==> src/rtl/aurora_frame_scheduler_if.sv <==
// Aurora lane scheduler bundle: hit input, register-read input, auto-read values and framed output.
// master = scheduler side; slave = the surrounding lane logic.
interface aurora_frame_scheduler_if #(
    parameter int SERVICE_FRAMES = 4
);
    localparam int N_AUTO = 2 * SERVICE_FRAMES;

    logic [N_AUTO*26-1:0] auto_read;
    logic                 rdreg_valid;
    logic                 rdreg_ready;
    logic [9:0]           rdreg_addr;
    logic [15:0]          rdreg_data;
    logic                 rdreg_drop;
    logic                 hit_valid;
    logic                 hit_ready;
    logic [63:0]          hit_data;
    logic [63:0]          data_out;
    logic                 data_out_valid;
    logic                 data_out_ready;
    logic                 data_out_service;

    modport master (
        input  auto_read, rdreg_valid, rdreg_addr, rdreg_data, hit_valid, hit_data, data_out_ready,
        output rdreg_ready, rdreg_drop, hit_ready, data_out, data_out_valid, data_out_service
    );

    modport slave (
        output auto_read, rdreg_valid, rdreg_addr, rdreg_data, hit_valid, hit_data, data_out_ready,
        input  rdreg_ready, rdreg_drop, hit_ready, data_out, data_out_valid, data_out_service
    );
endinterface

==> src/rtl/aurora_frame_scheduler.sv <==
// Merges hit frames/IDLE with periodic service and channel-bonding bursts; 1-cycle latency.
// Output register freezes frame, state, counters and FIFO pops while valid && !ready.
module aurora_frame_scheduler #(
    parameter int SERVICE_INTERVAL = 193,
    parameter int SERVICE_FRAMES   = 4,
    parameter int CB_INTERVAL      = 42,
    parameter int CB_FRAMES        = 4,
    parameter int RDREG_DEPTH      = 32
) (
    input  logic                      clk,
    input  logic                      reset,
    aurora_frame_scheduler_if.master  bus
);
    localparam int AW      = $clog2(RDREG_DEPTH);
    localparam int DW      = (SERVICE_INTERVAL > 1) ? $clog2(SERVICE_INTERVAL) : 1;
    localparam int SW      = (SERVICE_FRAMES > 1) ? $clog2(SERVICE_FRAMES) : 1;
    localparam int BW      = (CB_INTERVAL > 1) ? $clog2(CB_INTERVAL) : 1;
    localparam int CW      = (CB_FRAMES > 1) ? $clog2(CB_FRAMES) : 1;
    localparam int CB_LAST = (CB_FRAMES > 0) ? CB_FRAMES - 1 : 0;
    localparam bit CB_EN   = (CB_FRAMES > 0);

    localparam logic [63:0] IDLE_FRAME = 64'h1E00_0000_0000_0000;
    localparam logic [63:0] CB_FRAME   = {8'h78, 4'b0100, 52'h0};

    typedef enum logic [1:0] {ST_DATA, ST_SERVICE, ST_CB} state_t;

    state_t          state_q;
    logic [DW-1:0]   data_cnt_q;
    logic [SW-1:0]   svc_cnt_q;
    logic [BW-1:0]   burst_cnt_q;
    logic [CW-1:0]   cb_cnt_q;
    logic [63:0]     data_out_q;
    logic            valid_q;
    logic            service_q;

    logic [25:0]     mem_q [RDREG_DEPTH];
    logic [AW-1:0]   rd_ptr_q;
    logic [AW-1:0]   wr_ptr_q;
    logic [AW:0]     occ_q;
    logic            drop_q;

    logic            load;
    logic            full;
    logic            push;
    logic [1:0]      pop_n;
    logic [25:0]     e0;
    logic [25:0]     e1;
    logic [25:0]     auto_lo;
    logic [25:0]     auto_hi;
    logic [63:0]     svc_frame_d;

    assign load    = !valid_q || bus.data_out_ready;
    assign full    = (occ_q == (AW+1)'(RDREG_DEPTH));
    assign push    = bus.rdreg_valid && !full;
    assign e0      = mem_q[rd_ptr_q];
    assign e1      = mem_q[rd_ptr_q + AW'(1)];
    assign auto_lo = bus.auto_read[32'(svc_cnt_q)*52 +: 26];
    assign auto_hi = bus.auto_read[32'(svc_cnt_q)*52 + 26 +: 26];

    // Service frame content depends on FIFO occupancy at the load edge.
    always_comb begin
        pop_n       = 2'd0;
        svc_frame_d = {8'hB4, 4'h0, auto_lo, auto_hi};
        if (occ_q >= (AW+1)'(2)) begin
            svc_frame_d = {8'hD2, 4'h0, e0, e1};
            pop_n       = 2'd2;
        end else if (occ_q == (AW+1)'(1)) begin
            svc_frame_d = {8'h99, 4'h0, e0, auto_lo};
            pop_n       = 2'd1;
        end
        if (!(load && state_q == ST_SERVICE)) begin
            pop_n = 2'd0;
        end
    end

    always_ff @(posedge clk) begin
        if (push) begin
            mem_q[wr_ptr_q] <= {bus.rdreg_addr, bus.rdreg_data};
        end
    end

    always_ff @(posedge clk or posedge reset) begin
        if (reset) begin
            rd_ptr_q <= '0;
            wr_ptr_q <= '0;
            occ_q    <= '0;
            drop_q   <= 1'b0;
        end else begin
            if (push) begin
                wr_ptr_q <= wr_ptr_q + AW'(1);
            end
            rd_ptr_q <= rd_ptr_q + AW'(pop_n);
            occ_q    <= occ_q + (AW+1)'(push) - (AW+1)'(pop_n);
            if (bus.rdreg_valid && full) begin
                drop_q <= 1'b1;
            end
        end
    end

    always_ff @(posedge clk or posedge reset) begin
        if (reset) begin
            state_q     <= ST_DATA;
            data_cnt_q  <= '0;
            svc_cnt_q   <= '0;
            burst_cnt_q <= '0;
            cb_cnt_q    <= '0;
            data_out_q  <= '0;
            valid_q     <= 1'b0;
            service_q   <= 1'b0;
        end else if (load) begin
            valid_q <= 1'b1;
            case (state_q)
                ST_DATA: begin
                    data_out_q <= bus.hit_valid ? bus.hit_data : IDLE_FRAME;
                    service_q  <= 1'b0;
                    if (data_cnt_q == DW'(SERVICE_INTERVAL - 1)) begin
                        data_cnt_q <= '0;
                        state_q    <= ST_SERVICE;
                    end else begin
                        data_cnt_q <= data_cnt_q + DW'(1);
                    end
                end
                ST_SERVICE: begin
                    data_out_q <= svc_frame_d;
                    service_q  <= 1'b1;
                    if (svc_cnt_q == SW'(SERVICE_FRAMES - 1)) begin
                        svc_cnt_q <= '0;
                        if (CB_EN && burst_cnt_q == BW'(CB_INTERVAL - 1)) begin
                            burst_cnt_q <= '0;
                            cb_cnt_q    <= '0;
                            state_q     <= ST_CB;
                        end else begin
                            burst_cnt_q <= burst_cnt_q + BW'(1);
                            state_q     <= ST_DATA;
                        end
                    end else begin
                        svc_cnt_q <= svc_cnt_q + SW'(1);
                    end
                end
                default: begin
                    data_out_q <= CB_FRAME;
                    service_q  <= 1'b1;
                    if (cb_cnt_q == CW'(CB_LAST)) begin
                        cb_cnt_q <= '0;
                        state_q  <= ST_DATA;
                    end else begin
                        cb_cnt_q <= cb_cnt_q + CW'(1);
                    end
                end
            endcase
        end
    end

    // Gated by reset so hit_ready reads 0 while the output register is held in reset.
    assign bus.hit_ready        = load && (state_q == ST_DATA) && bus.hit_valid && !reset;
    assign bus.rdreg_ready      = !full;
    assign bus.rdreg_drop       = drop_q;
    assign bus.data_out         = data_out_q;
    assign bus.data_out_valid   = valid_q;
    assign bus.data_out_service = service_q;
endmodule

==> src/flat_wrapper.sv <==
// flat-port wrapper written by rule: the top's interface ports become plain ports
module aurora_frame_scheduler_flat 
#(
    parameter int SERVICE_INTERVAL = 193,
    parameter int SERVICE_FRAMES   = 4,
    parameter int CB_INTERVAL      = 42,
    parameter int CB_FRAMES        = 4,
    parameter int RDREG_DEPTH      = 32
)
  (clk, reset, bus_auto_read, bus_rdreg_valid, bus_rdreg_addr, bus_rdreg_data, bus_hit_valid, bus_hit_data, bus_data_out_ready, bus_rdreg_ready, bus_rdreg_drop, bus_hit_ready, bus_data_out, bus_data_out_valid, bus_data_out_service);
  aurora_frame_scheduler_if #(.SERVICE_FRAMES(SERVICE_FRAMES)) bus_i ();
  input  logic clk;
  input  logic reset;
  input wire logic [$bits(bus_i.auto_read)-1:0] bus_auto_read;
  input wire logic [$bits(bus_i.rdreg_valid)-1:0] bus_rdreg_valid;
  input wire logic [$bits(bus_i.rdreg_addr)-1:0] bus_rdreg_addr;
  input wire logic [$bits(bus_i.rdreg_data)-1:0] bus_rdreg_data;
  input wire logic [$bits(bus_i.hit_valid)-1:0] bus_hit_valid;
  input wire logic [$bits(bus_i.hit_data)-1:0] bus_hit_data;
  input wire logic [$bits(bus_i.data_out_ready)-1:0] bus_data_out_ready;
  output wire logic [$bits(bus_i.rdreg_ready)-1:0] bus_rdreg_ready;
  output wire logic [$bits(bus_i.rdreg_drop)-1:0] bus_rdreg_drop;
  output wire logic [$bits(bus_i.hit_ready)-1:0] bus_hit_ready;
  output wire logic [$bits(bus_i.data_out)-1:0] bus_data_out;
  output wire logic [$bits(bus_i.data_out_valid)-1:0] bus_data_out_valid;
  output wire logic [$bits(bus_i.data_out_service)-1:0] bus_data_out_service;
  assign bus_i.auto_read = bus_auto_read;
  assign bus_i.rdreg_valid = bus_rdreg_valid;
  assign bus_i.rdreg_addr = bus_rdreg_addr;
  assign bus_i.rdreg_data = bus_rdreg_data;
  assign bus_i.hit_valid = bus_hit_valid;
  assign bus_i.hit_data = bus_hit_data;
  assign bus_i.data_out_ready = bus_data_out_ready;
  assign bus_rdreg_ready = bus_i.rdreg_ready;
  assign bus_rdreg_drop = bus_i.rdreg_drop;
  assign bus_hit_ready = bus_i.hit_ready;
  assign bus_data_out = bus_i.data_out;
  assign bus_data_out_valid = bus_i.data_out_valid;
  assign bus_data_out_service = bus_i.data_out_service;
  aurora_frame_scheduler #(.SERVICE_INTERVAL(SERVICE_INTERVAL), .SERVICE_FRAMES(SERVICE_FRAMES), .CB_INTERVAL(CB_INTERVAL), .CB_FRAMES(CB_FRAMES), .RDREG_DEPTH(RDREG_DEPTH)) u_core (.clk(clk), .reset(reset), .bus(bus_i));
endmodule
==> config.mk <==
export PLATFORM = asap7
export DESIGN_NAME = aurora_frame_scheduler_flat
export DESIGN_NICKNAME = d
export VERILOG_FILES = /design/src/rtl/aurora_frame_scheduler_if.sv /design/src/rtl/aurora_frame_scheduler.sv /design/src/flat_wrapper.sv
export SDC_FILE = /design/constraint.sdc
export NUM_CORES = 1
export LEC_CHECK = 0
export ABC_AREA = 1
export ABC_CLOCK_PERIOD_IN_PS = 460
export BUFFER_PORTS_ARGS = -buffer_cell BUFx3_ASAP7_75t_R
export CAP_MARGIN = 10
export CORE_MARGIN = 1.2
export CORE_UTILIZATION = 60
export CORNER = BC
export CTS_BUF_LIST = BUFx16f_ASAP7_75t_R
export DETAILED_ROUTE_END_ITERATION = 10
export MAX_ROUTING_LAYER = M5
export PLACE_DENSITY = 0.9
export SETUP_SLACK_MARGIN = 2.0
export SLEW_MARGIN = 20
export SYNTH_ARGS = -nofsm -noshare
export SYNTH_HDL_FRONTEND = slang
export SYNTH_SLANG_ARGS = --single-unit
==> constraint.sdc <==
# times in ps, capacitances in fF
create_clock -name clk -period 460 [get_ports clk]
set_clock_uncertainty 20 [all_clocks]
set_input_delay 46 -clock clk [delete_from_list [all_inputs] [get_ports clk]]
set_output_delay 46 -clock clk [all_outputs]
set_load 0.5 [all_outputs]
==> out/qor.txt, run 1 <==
Status: finished with violations
Failing checks: slew limit
CTS Buffer Depth: 3
Sequence of cells on the critical path: BUFx3 > BUFx6f > NOR2x1 > AO21x1 > NAND2x1 > AOI21x1 > NOR2x1 > AOI21x1 > OAI21x1 > AOI21x1 > BUFx2
DP Wirelength: 19,600 um
Synth unique cells: 40
Die width: 43.7 um
Vias in the first global route: 74,700
Slowest stage cell on the critical path: DFFASRHQNx1
Syn-to-layout area delta: 4.52%
Commonest non-fill, non-tap cell in the layout: NAND2x1
Largest net degree at the start of global routing: 148
Crit path launch type: flip-flop
Chip Height: 43.7 um
CP Class: flip-flop to flip-flop
Worst slew margin: -11.8%
H-tree depth: 2
Register area share after synthesis: 27.6%
Number of synthesized register bits: 935
Syn Area/Cell: 0.116 um2
Core Rows: 152
Vias: 86,600
WP data required: 506 ps
DRT Pass-1 Iters: 6
Total Routing Usage GR: 24.0%
Clk root buf: BUFx16f
Total Wirelength: 30,600 um
Fin crit share: 92.1%
Fin Setup TNS: 0 ps
Max Cap Viol: 0
Post-route ant nets: 0
Max Fclk: 2360 MHz
Antenna cell count: 0
Fin. max-slew vios: 52
Starting Density: 60.4%
IO buf count: 371
DRC viols: 0
Crit path largest cell delay: 50 ps
Maximum vdd drop: 16,100 uV
Placed instance area: 1020 um2
Tightest Pin Transition: 358 ps
Power Dens Cells: 22,800 nW/um2
Crit path top cell by count: AOI21x1
CTS clk-pin slew, worst paths: 16 ps
Hold crit path type: input port to flip-flop
Synth Warn #: 1
Crit-path max FO: 88
Storage element area: 282 um2
Worst Setup End Kind: flip-flop
CTS tree: built
I/O pin count: 372
Grt total ovfl: 0
Routability Congestion: 0.771
Number of DRC markers in iteration 0: 2,103
Area of the multi-input gates: 620 um2
Synthesized instance count: 8,829
Layout cell share with drive strength beyond 1: 18.1%
Leak Pwr: 628 nW
Unrepaired setup endpoints after global routing: no
Clock Sink Count: 935
Post-DR wirelength/cell: 3.27 um
Fillers: 7,229
# nets final: 9,243
Core ar.: 1690 um2
Inserted Clock Buffers: 48
Die area: 1910 um2
First-pass GRT wire length: 44,900 um
# Post-CTS Setup Buffers: 0
Via density per instance: 9.25
Final hold violations: 0
Crit path DAT: 470 ps
Final Instance Area: 1070 um2
Setup-failing EPs final: 0
Final worst path period need: 424 ps
Worst skew pair latency: 74 ps
Commonest non-fill, non-tap cells in the layout: 1,540 x NAND2x1, 1,351 x OAI21x1, 1,012 x INVx1, 832 x DFFHQNx1, 807 x OR5x1
Synthesized cell area: 1020 um2
[worst max-delay path, delay by kind of cell (launching register included)]
| kind | cells | cell delay [ps] |
|---|---|---|
| and+or+nand+nor | 3 | 80 |
| buffers and inverters | 3 | 79 |
| AOI/OAI and AO/OA | 5 | 76 |
| DFF | 1 | 50 |
[synth_stat cells, drive strengths merged]
cell,instances,area share (%)
TIEHI,1,0.0043
OR4,12,0.12
OAI21,1351,15
AOI211,38,0.65
DFFASRHQN,103,3.8
FA,1,0.020
AO22,46,0.59
AO32,11,0.13
NAND3,22,0.35
OR5,807,9.2
NAND2,1549,13
OR2,45,0.39
OA21,359,3.6
XNOR2,5,0.079
DFFHQN,832,24
AOI21,472,5.4
AO21,242,2.1
AND2,108,0.93
OAI22,14,0.20
AO221,3,0.043
BUF,995,7.4
INV,1019,4.4
AND3,44,0.38
OA211,7,0.080
XOR2,27,0.42
NOR3,23,0.36
AOI22,171,2.4
AND4,2,0.020
NOR2,520,4.5
[power by group]
part	switching [W]	internal [W]	leakage, nW
registers	0.000796	0.00548	145
clock network	0.00117	0.00110	18.8
logic	0.0106	0.00523	464
[logic make-up after synthesis]
kind of cell	share of synthesized area (%)
other	0.00428
adders and majority gates	0.0200
and+or+nand+nor	29.5
AOI/OAI and AO/OA	30.6
DFF	27.6
buffers and inverters	11.8
xor gates and xnor gates	0.502
[metrics by stage]
stage / total power, W / hold WS, ps / worst slack (ps) / utilization (%) / cells
global route: 0.0247 / 6.91 / 57.4 / 63.1 / 9357
CTS: 0.0238 / 0.357 / 76.2 / 63.0 / 9352
global placement: 0.0212 / 17.0 / 94.2 / 60.4 / 8912
floorplan: 0.0196 / 15.9 / 85.9 / - / 8932
detailed placement: 0.0215 / 17.6 / 92.7 / 60.4 / 8912
finish: 0.0243 / 10.0 / 36.1 / 63.1 / 9357
[worst paths after layout]
| path | slack, ps | endpoint | depth (start not counted) | startpoint |
|---|---|---|---|---|
| worst max-delay path | 36 | u_core.bus.data_out[37] | 11 | u_core.rd_ptr_q[1] |
| worst min-delay path | 10 | u_core.bus.data_out[32] | 6 | bus_auto_read[162] |
| worst max register to register | 36 | u_core.bus.data_out[37] | 11 | u_core.rd_ptr_q[1] |
| worst min register to register | 21 | u_core.cb_cnt_q[1] | 1 | u_core.cb_cnt_q[1] |
| max in group asynchronous | 288 | u_core.bus.data_out[13] | 6 | reset |
| min in group asynchronous | 23 | u_core.bus.data_out[60] | 5 | reset |
[metal layers]
layer	vias to the layer above	GRT usage [%]	wire length, um	part of all wire, %
M6	0	-	0	0
M5	0	3.39	1000	3.3
M2	45400	41.4	8230	27
M1	30200	-	-	-
M7	-	-	0	0
M4	861	6.70	6400	21
M3	10100	38.3	14900	49
[timing repair]
action / in CTS / in global routing
hold buffers: 353 / 0
resized for setup: 0 / 0
hold endpoints to repair: 133 / 0
[flip-flops by register name, summed over array words and instances, names as in the netlist]
signal	count
u_core.svc_cnt_q	2
u_core.bus.data_out	64
u_core.bus.data_out_valid	1
u_core.data_cnt_q	8
u_core.bus.data_out_service	1
u_core.occ_q	6
u_core.rd_ptr_q	5
u_core.wr_ptr_q	5
u_core.mem_q	832
u_core.bus.rdreg_drop	1
u_core.cb_cnt_q	2
u_core.burst_cnt_q	6
u_core.state_q	2
[layout make-up]
| class | count | share of cell area (%) |
|---|---|---|
| tap | 381 | 1.04 |
| clock buffer | 54 | 1.62 |
| multi-input combinational | 5879 | 58.1 |
| tie | 104 | 0.426 |
| timing repair buffer | 952 | 8.01 |
| clock inverter | 33 | 0.209 |
| sequential | 935 | 26.4 |
| inverter | 1019 | 4.21 |
No activity file was read; power rests on OpenSTA's default activity.
==> inputs of run 2 (changes only) <==
CTS_CLUSTER_SIZE = 16   (was default)
MAX_ROUTING_LAYER = default   (was M5)
==> run 2 against run 1 <==
Net effect: the flow still finishes with violations (slew limit); fmax shrank 5.1%; sequential power is essentially flat; via count shrank 0.11%; combinational power is essentially flat; critical path depth is the same; critical path type unchanged; highest routed layer is now M7.
==> out/qor.txt, run 2 (synthesis results as in run 1) <==
CTS Buffer Depth: 3 (unchanged)
Placed Cells: 8,906 (was 8,912)
# nets final: 9,264 (was 9,243)
Tightest Pin Transition: 328 ps (was 358 ps)
Crit-path max FO: 40 (was 88)
Clk root buf: BUFx16f (unchanged)
Layout Cells excl Fill: 9,368 (was 9,357)
Leak Pwr: 635 nW (was 628 nW)
CTS clk-pin slew, worst paths: 11 ps (was 16 ps)
Fin. max-slew vios: 26 (was 52)
Final hold violations: 0 (unchanged)
Core ar.: 1690 um2 (unchanged)
Worst Setup End Kind: flip-flop (unchanged)
Status: finished with violations (unchanged)
Failing checks: slew limit (unchanged)
DP Wirelength: 19,000 um (was 19,600 um)
Setup-failing EPs final: 0 (unchanged)
Crit path launch type: flip-flop (unchanged)
Antenna cell count: 0 (unchanged)
Syn-to-layout area delta: 5.12% (was 4.52%)
Hold depth: 5 (was 6)
Die width: 43.7 um (unchanged)
Fin Setup TNS: 0 ps (unchanged)
# Post-CTS Setup Buffers: 0 (unchanged)
Total Routing Usage GR: 18.4% (was 24.0%)
Grt total ovfl: 0 (unchanged)
Number of DRC markers in iteration 0: 2,036 (was 2,103)
Via density per instance: 9.23 (was 9.25)
Unrepaired setup endpoints after global routing: no (unchanged)
Routability Congestion: 0.670 (was 0.771)
Post_cts resized: 0 (unchanged)
Max Cap Viol: 0 (unchanged)
Starting Density: 60.4% (unchanged)
Worst skew pair latency: 75 ps (was 74 ps)
Largest net degree at the start of global routing: 179 (was 148)
Vias in the first global route: 76,600 (was 74,700)
Clock Power Share: 10.6% (was 9.3%)
Largest Register: u_core.mem_q (unchanged)
Final worst path period need: 447 ps (was 424 ps)
Internal power: 0.0122 W (was 0.0118 W)
Worst slew margin: -2.40% (was -11.8%)
Hold_ws: 5.41 ps (was 10.0 ps)
CP Class: flip-flop to flip-flop (unchanged)
First-pass GRT wire length: 44,600 um (was 44,900 um)
Vias: 86,500 (was 86,600)
Endpoint, Worst Hold: u_core.bus.data_out[31] (was u_core.bus.data_out[32])
Core Rows: 152 (unchanged)
Reg2reg start: u_core.rd_ptr_q[0] (was u_core.rd_ptr_q[1])
Maximum vdd drop: 20,600 uV (was 16,100 uV)
Die area: 1910 um2 (unchanged)
Layout cell share with drive strength beyond 1: 18.0% (was 18.1%)
DRT Pass-1 Iters: 5 (was 6)
Clock Sink Count: 935 (unchanged)
CTS tree: built (unchanged)
Post-route ant nets: 0 (unchanged)
I/O pin count: 372 (unchanged)
Chip Height: 43.7 um (unchanged)
Psw: 0.0125 W (about the same)
Crit path DAT: 482 ps (was 470 ps)
Commonest non-fill, non-tap cell in the layout: NAND2x1 (unchanged)
Hold-fix buffers at CTS: 354 (was 353)
Hold crit path type: input port to flip-flop (unchanged)
Fin crit share: 97.1% (was 92.1%)
Post-DR wirelength/cell: 3.23 um (was 3.27 um)
Inserted Clock Buffers: 68 (was 48)
Max reg flops: 832 (unchanged)
H-tree depth: 3 (was 2)
R2R setup slack: 13 ps (was 36 ps)
Commonest non-fill, non-tap cells in the layout: 1,540 x NAND2x1, 1,351 x OAI21x1, 1,026 x INVx1, 832 x DFFHQNx1, 807 x OR5x1 (was 1,540 x NAND2x1, 1,351 x OAI21x1, 1,012 x INVx1, 832 x DFFHQNx1, 807 x OR5x1)
Sw frac: 50.7% (was 51.5%)
Logic pwr share: 63.9% (was 64.9%)
Reg2reg end: u_core.bus.data_out[15] (was u_core.bus.data_out[37])
Power Dens Cells: 23,000 nW/um2 (was 22,800 nW/um2)
Worst R2R Path Depth: 11 (unchanged)
Total Wirelength: 30,300 um (was 30,600 um)
DRC viols: 0 (unchanged)
IO buf count: 371 (unchanged)
Max Fclk: 2240 MHz (was 2360 MHz)
Sequential share of power: 25.5% (was 25.8%)
HP Start: bus_hit_data[31] (was bus_auto_read[162])
WP data required: 496 ps (was 506 ps)
Post-Route Utilization: 63.5% (was 63.1%)
[run 2: cell count changes in the layout (fill, tap and decap cells not counted), sizes merged]
cell,before,now
BUF,1006,1024
INV,1051,1044
[run 2: routing by layer]
metal,vias to the layer above,global-route usage (%),share of wire [%],wire [um]
M1,30200,-,-,-
M2,45000,38.2,26,7750
M3,10100,36.9,48,14400
M4,1152,8.98,22,6530
M5,57,5.51,4.7,1410
M6,12,0.249,0.23,71
M7,-,0.484,0.28,85
[run 2: worst max path at each step]
stage,start,end,cells after the start
floorplan,reset,bus_hit_ready,2
global placement,u_core.rd_ptr_q[0],u_core.bus.data_out[2],10
detailed placement,u_core.rd_ptr_q[0],u_core.bus.data_out[16],10
CTS,u_core.rd_ptr_q[0],u_core.bus.data_out[16],11
global route,u_core.rd_ptr_q[0],u_core.bus.data_out[15],11
finish,u_core.rd_ptr_q[0],u_core.bus.data_out[15],11
[run 2: metrics by stage]
step	setup slack (ps)	cell area [um2]	power (W)
after floorplan	85.9	1030	0.0196
after global placement	74.1	1020	0.0212
after detailed placement	61.7	1020	0.0214
after CTS	34.8	1070	0.0241
after global routing	11.6	1070	0.0251
final	13.5	1070	0.0247
[run 2: critical path, stage by stage (launching register included)]
cell and delay [ps]:
DFFASRHQNx1 77, NOR2x2 41, BUFx6f 38, NAND2x2 71, BUFx6f 37, NOR2x1 16, OAI21x1 14, AOI21x1 10
NAND2x1 17, AOI21x1 12, OAI21x1 10, BUFx2 17
[run 2: power groups by stage]
| stage | registers, W | logic, W | clock network, W |
|---|---|---|---|
| 2_1_floorplan | 0.00625 | 0.0134 | 0 |
| 3_3_place_gp | 0.00635 | 0.0148 | 0 |
| 3_5_place_dp | 0.00638 | 0.0150 | 0 |
| 4_1_cts | 0.00629 | 0.0152 | 0.00258 |
| 5_1_grt | 0.00635 | 0.0161 | 0.00267 |
| 6_report | 0.00630 | 0.0158 | 0.00263 |
[run 2: area by class of cell]
| class | instances | area (um2) |
|---|---|---|
| well taps | 381 | 11.1 |
| repair buffers | 953 | 87.0 |
| clock buffers | 71 | 22.8 |
| flip-flops and latches | 935 | 282 |
| multi-input cells | 5879 | 620 |
| tie cells | 104 | 4.55 |
| fillers | 7028 | 617 |
| clock inverters | 26 | 1.52 |
| inverters | 1019 | 44.9 |
==> inputs of run 3 (changes only) <==
MAX_ROUTING_LAYER = M5   (was default)
==> run 3 against run 2 <==
Net effect: the run still ends with slew limit unresolved; cell count about the same; global-route usage up 5.9 points; fmax up 7.5%; count of clock-buffer cells in the layout down 2; highest routed layer is now M5.
==> out/qor.txt, run 3 (synthesis results as in run 1) <==
CTS clk-pin slew, worst paths: 14 ps (was 11 ps)
# nets final: 9,257 (was 9,264)
Fin Setup TNS: 0 ps (unchanged)
Chip Height: 43.7 um (unchanged)
Number of DRC markers in iteration 0: 2,184 (was 2,036)
DRC viols: 0 (unchanged)
Hold depth: 6 (was 5)
WP data required: 493 ps (was 496 ps)
Die width: 43.7 um (unchanged)
Final hold violations: 0 (unchanged)
CP Class: flip-flop to flip-flop (unchanged)
Worst Setup End Kind: flip-flop (unchanged)
Layout cell share with drive strength beyond 1: 17.9% (was 18.0%)
Fin crit share: 90.3% (was 97.1%)
H-tree depth: 3 (unchanged)
Die area: 1910 um2 (unchanged)
Logic pwr share: 64.0% (was 63.9%)
CTS tree: built (unchanged)
Post-route ant nets: 0 (unchanged)
Clk root buf: BUFx16f (unchanged)
# Post-CTS Setup Buffers: 0 (unchanged)
Max reg flops: 832 (unchanged)
WP buf/inv: 4 (was 3)
Area of the multi-input gates: 620 um2 (unchanged)
Tightest Pin Transition: 323 ps (was 328 ps)
Stages on the worst setup path: 13 (was 11)
Leak Pwr: 633 nW (was 635 nW)
Total Routing Usage GR: 24.3% (was 18.4%)
Worst R2R Path Depth: 13 (was 11)
Sequence of cells on the critical path: BUFx3 > BUFx6f > BUFx16f > NOR2x1 > NOR2x1 > NAND2x1 > AOI21x1 > NOR2x1 > OAI21x1 > NAND2x1 > OAI21x1 > AOI21x1 > BUFx2 (was NOR2x2 > BUFx6f > NAND2x2 > BUFx6f > NOR2x1 > OAI21x1 > AOI21x1 > NAND2x1 > AOI21x1 > OAI21x1 > BUFx2)
Crit path DAT: 448 ps (was 482 ps)
Via density per instance: 9.30 (was 9.23)
Unrepaired setup endpoints after global routing: no (unchanged)
Psw: 0.0126 W (was 0.0125 W)
Slowest stage cell on the critical path: DFFASRHQNx1 (unchanged)
DP Wirelength: 19,600 um (was 19,000 um)
Grt total ovfl: 0 (unchanged)
Commonest non-fill, non-tap cells in the layout: 1,540 x NAND2x1, 1,351 x OAI21x1, 1,029 x INVx1, 832 x DFFHQNx1, 807 x OR5x1 (was 1,540 x NAND2x1, 1,351 x OAI21x1, 1,026 x INVx1, 832 x DFFHQNx1, 807 x OR5x1)
Max Fclk: 2410 MHz (was 2240 MHz)
Internal power: 0.0121 W (was 0.0122 W)
Crit path launch type: flip-flop (unchanged)
Storage element area: 282 um2 (unchanged)
Status: finished with violations (unchanged)
Vias: 87,100 (was 86,500)
Fin. max-slew vios: 8 (was 26)
Clock Power Share: 10.5% (was 10.6%)
Vias in the first global route: 75,400 (was 76,600)
Fillers: 7,198 (was 7,028)
Core Rows: 152 (unchanged)
Sequential share of power: 25.5% (about the same)
Final worst path period need: 415 ps (was 447 ps)
Largest Register: u_core.mem_q (unchanged)
Post-DR wirelength/cell: 3.30 um (was 3.23 um)
Inserted Clock Buffers: 68 (unchanged)
CTS Buffer Depth: 3 (unchanged)
Routability Congestion: 0.771 (was 0.670)
Crit path top cell by count: NOR2x1
Total Wirelength: 30,900 um (was 30,300 um)
Failing checks: slew limit (unchanged)
DRT Pass-1 Iters: 7 (was 5)
Syn-to-layout area delta: 4.91% (was 5.12%)
IO buf count: 371 (unchanged)
First-pass GRT wire length: 45,200 um (was 44,600 um)
Worst skew pair latency: 75 ps (about the same)
Starting Density: 60.4% (unchanged)
Worst slew margin: -0.916% (was -2.40%)
Clock Sink Count: 935 (unchanged)
Setup-failing EPs final: 0 (unchanged)
Largest net degree at the start of global routing: 148 (was 179)
Maximum vdd drop: 16,400 uV (was 20,600 uV)
Antenna cell count: 0 (unchanged)
Hold_ws: 13.7 ps (was 5.41 ps)
Crit-path max FO: 58 (was 40)
Commonest non-fill, non-tap cell in the layout: NAND2x1 (unchanged)
Power Dens Cells: 23,000 nW/um2 (about the same)
Hold crit path type: input port to flip-flop (unchanged)
Sw frac: 51.0% (was 50.7%)
Core ar.: 1690 um2 (unchanged)
Post_cts resized: 0 (unchanged)
Crit path largest cell delay: 50 ps (was 77 ps)
CP top delay family: buffers and inverters (was simple AND/OR/NAND/NOR gates)
I/O pin count: 372 (unchanged)
Max Cap Viol: 0 (unchanged)
[run 3: area by class of cell]
class | count | area share, %
clock buffer | 69 | 2.07
clock inverter | 30 | 0.170
inverter | 1019 | 4.19
multi-input combinational | 5879 | 57.9
sequential | 935 | 26.3
tap | 381 | 1.04
tie | 104 | 0.424
timing repair buffer | 946 | 7.94
[run 3: what timing repair did]
item,in CTS,in global routing
endpoints found under the hold margin,133,0
endpoints found under the setup margin,0,0
hold buffers,347,0
[run 3: final timing paths]
check                                             start                       to  slack [ps]
worst max-delay path                 u_core.rd_ptr_q[1]  u_core.bus.data_out[45]          45
worst min-delay path                   bus_hit_data[55]  u_core.bus.data_out[55]          14
worst max register to register       u_core.rd_ptr_q[1]  u_core.bus.data_out[45]          45
worst min register to register  u_core.bus.data_out[61]  u_core.bus.data_out[61]          21
max in group asynchronous                         reset  u_core.bus.data_out[12]         285
min in group asynchronous                         reset          u_core.occ_q[0]          21
[run 3: per-stage QoR]
stage	instances	total power, W	instance area (um2)	util (%)	setup WS [ps]
global placement	8912	0.0212	1020	60.4	94.2
detailed placement	8912	0.0215	1020	60.4	92.7
finish	9363	0.0247	1070	63.4	44.6
global route	9363	0.0251	1070	63.4	52.6
floorplan	8932	0.0196	1030	-	85.9
CTS	9358	0.0242	1070	63.3	72.5
[run 3: power groups by stage]
stage                     sequential, W  combinational [W]  clock [W]
after floorplan                 0.00625             0.0134          0
after global routing            0.00635             0.0161    0.00264
after detailed placement        0.00638             0.0151          0
after global placement          0.00635             0.0149          0
after CTS                       0.00629             0.0153    0.00256
final                           0.00630             0.0158    0.00260
[run 3: tightest hold or removal path, delay by kind of cell]
kind | cells | cell delay (ps)
compound gates | 1 | 13
buf+inv | 5 | 59
[run 3: per-layer routing]
layer  wire (um)  GRT usage [%]  share of wire [%]
M2          8210           41.1                 27
M3         15000           38.6                 49
M4          6560           7.31                 21
M5          1080           3.94                3.5
M6             0              -                  0
M7             0              -                  0
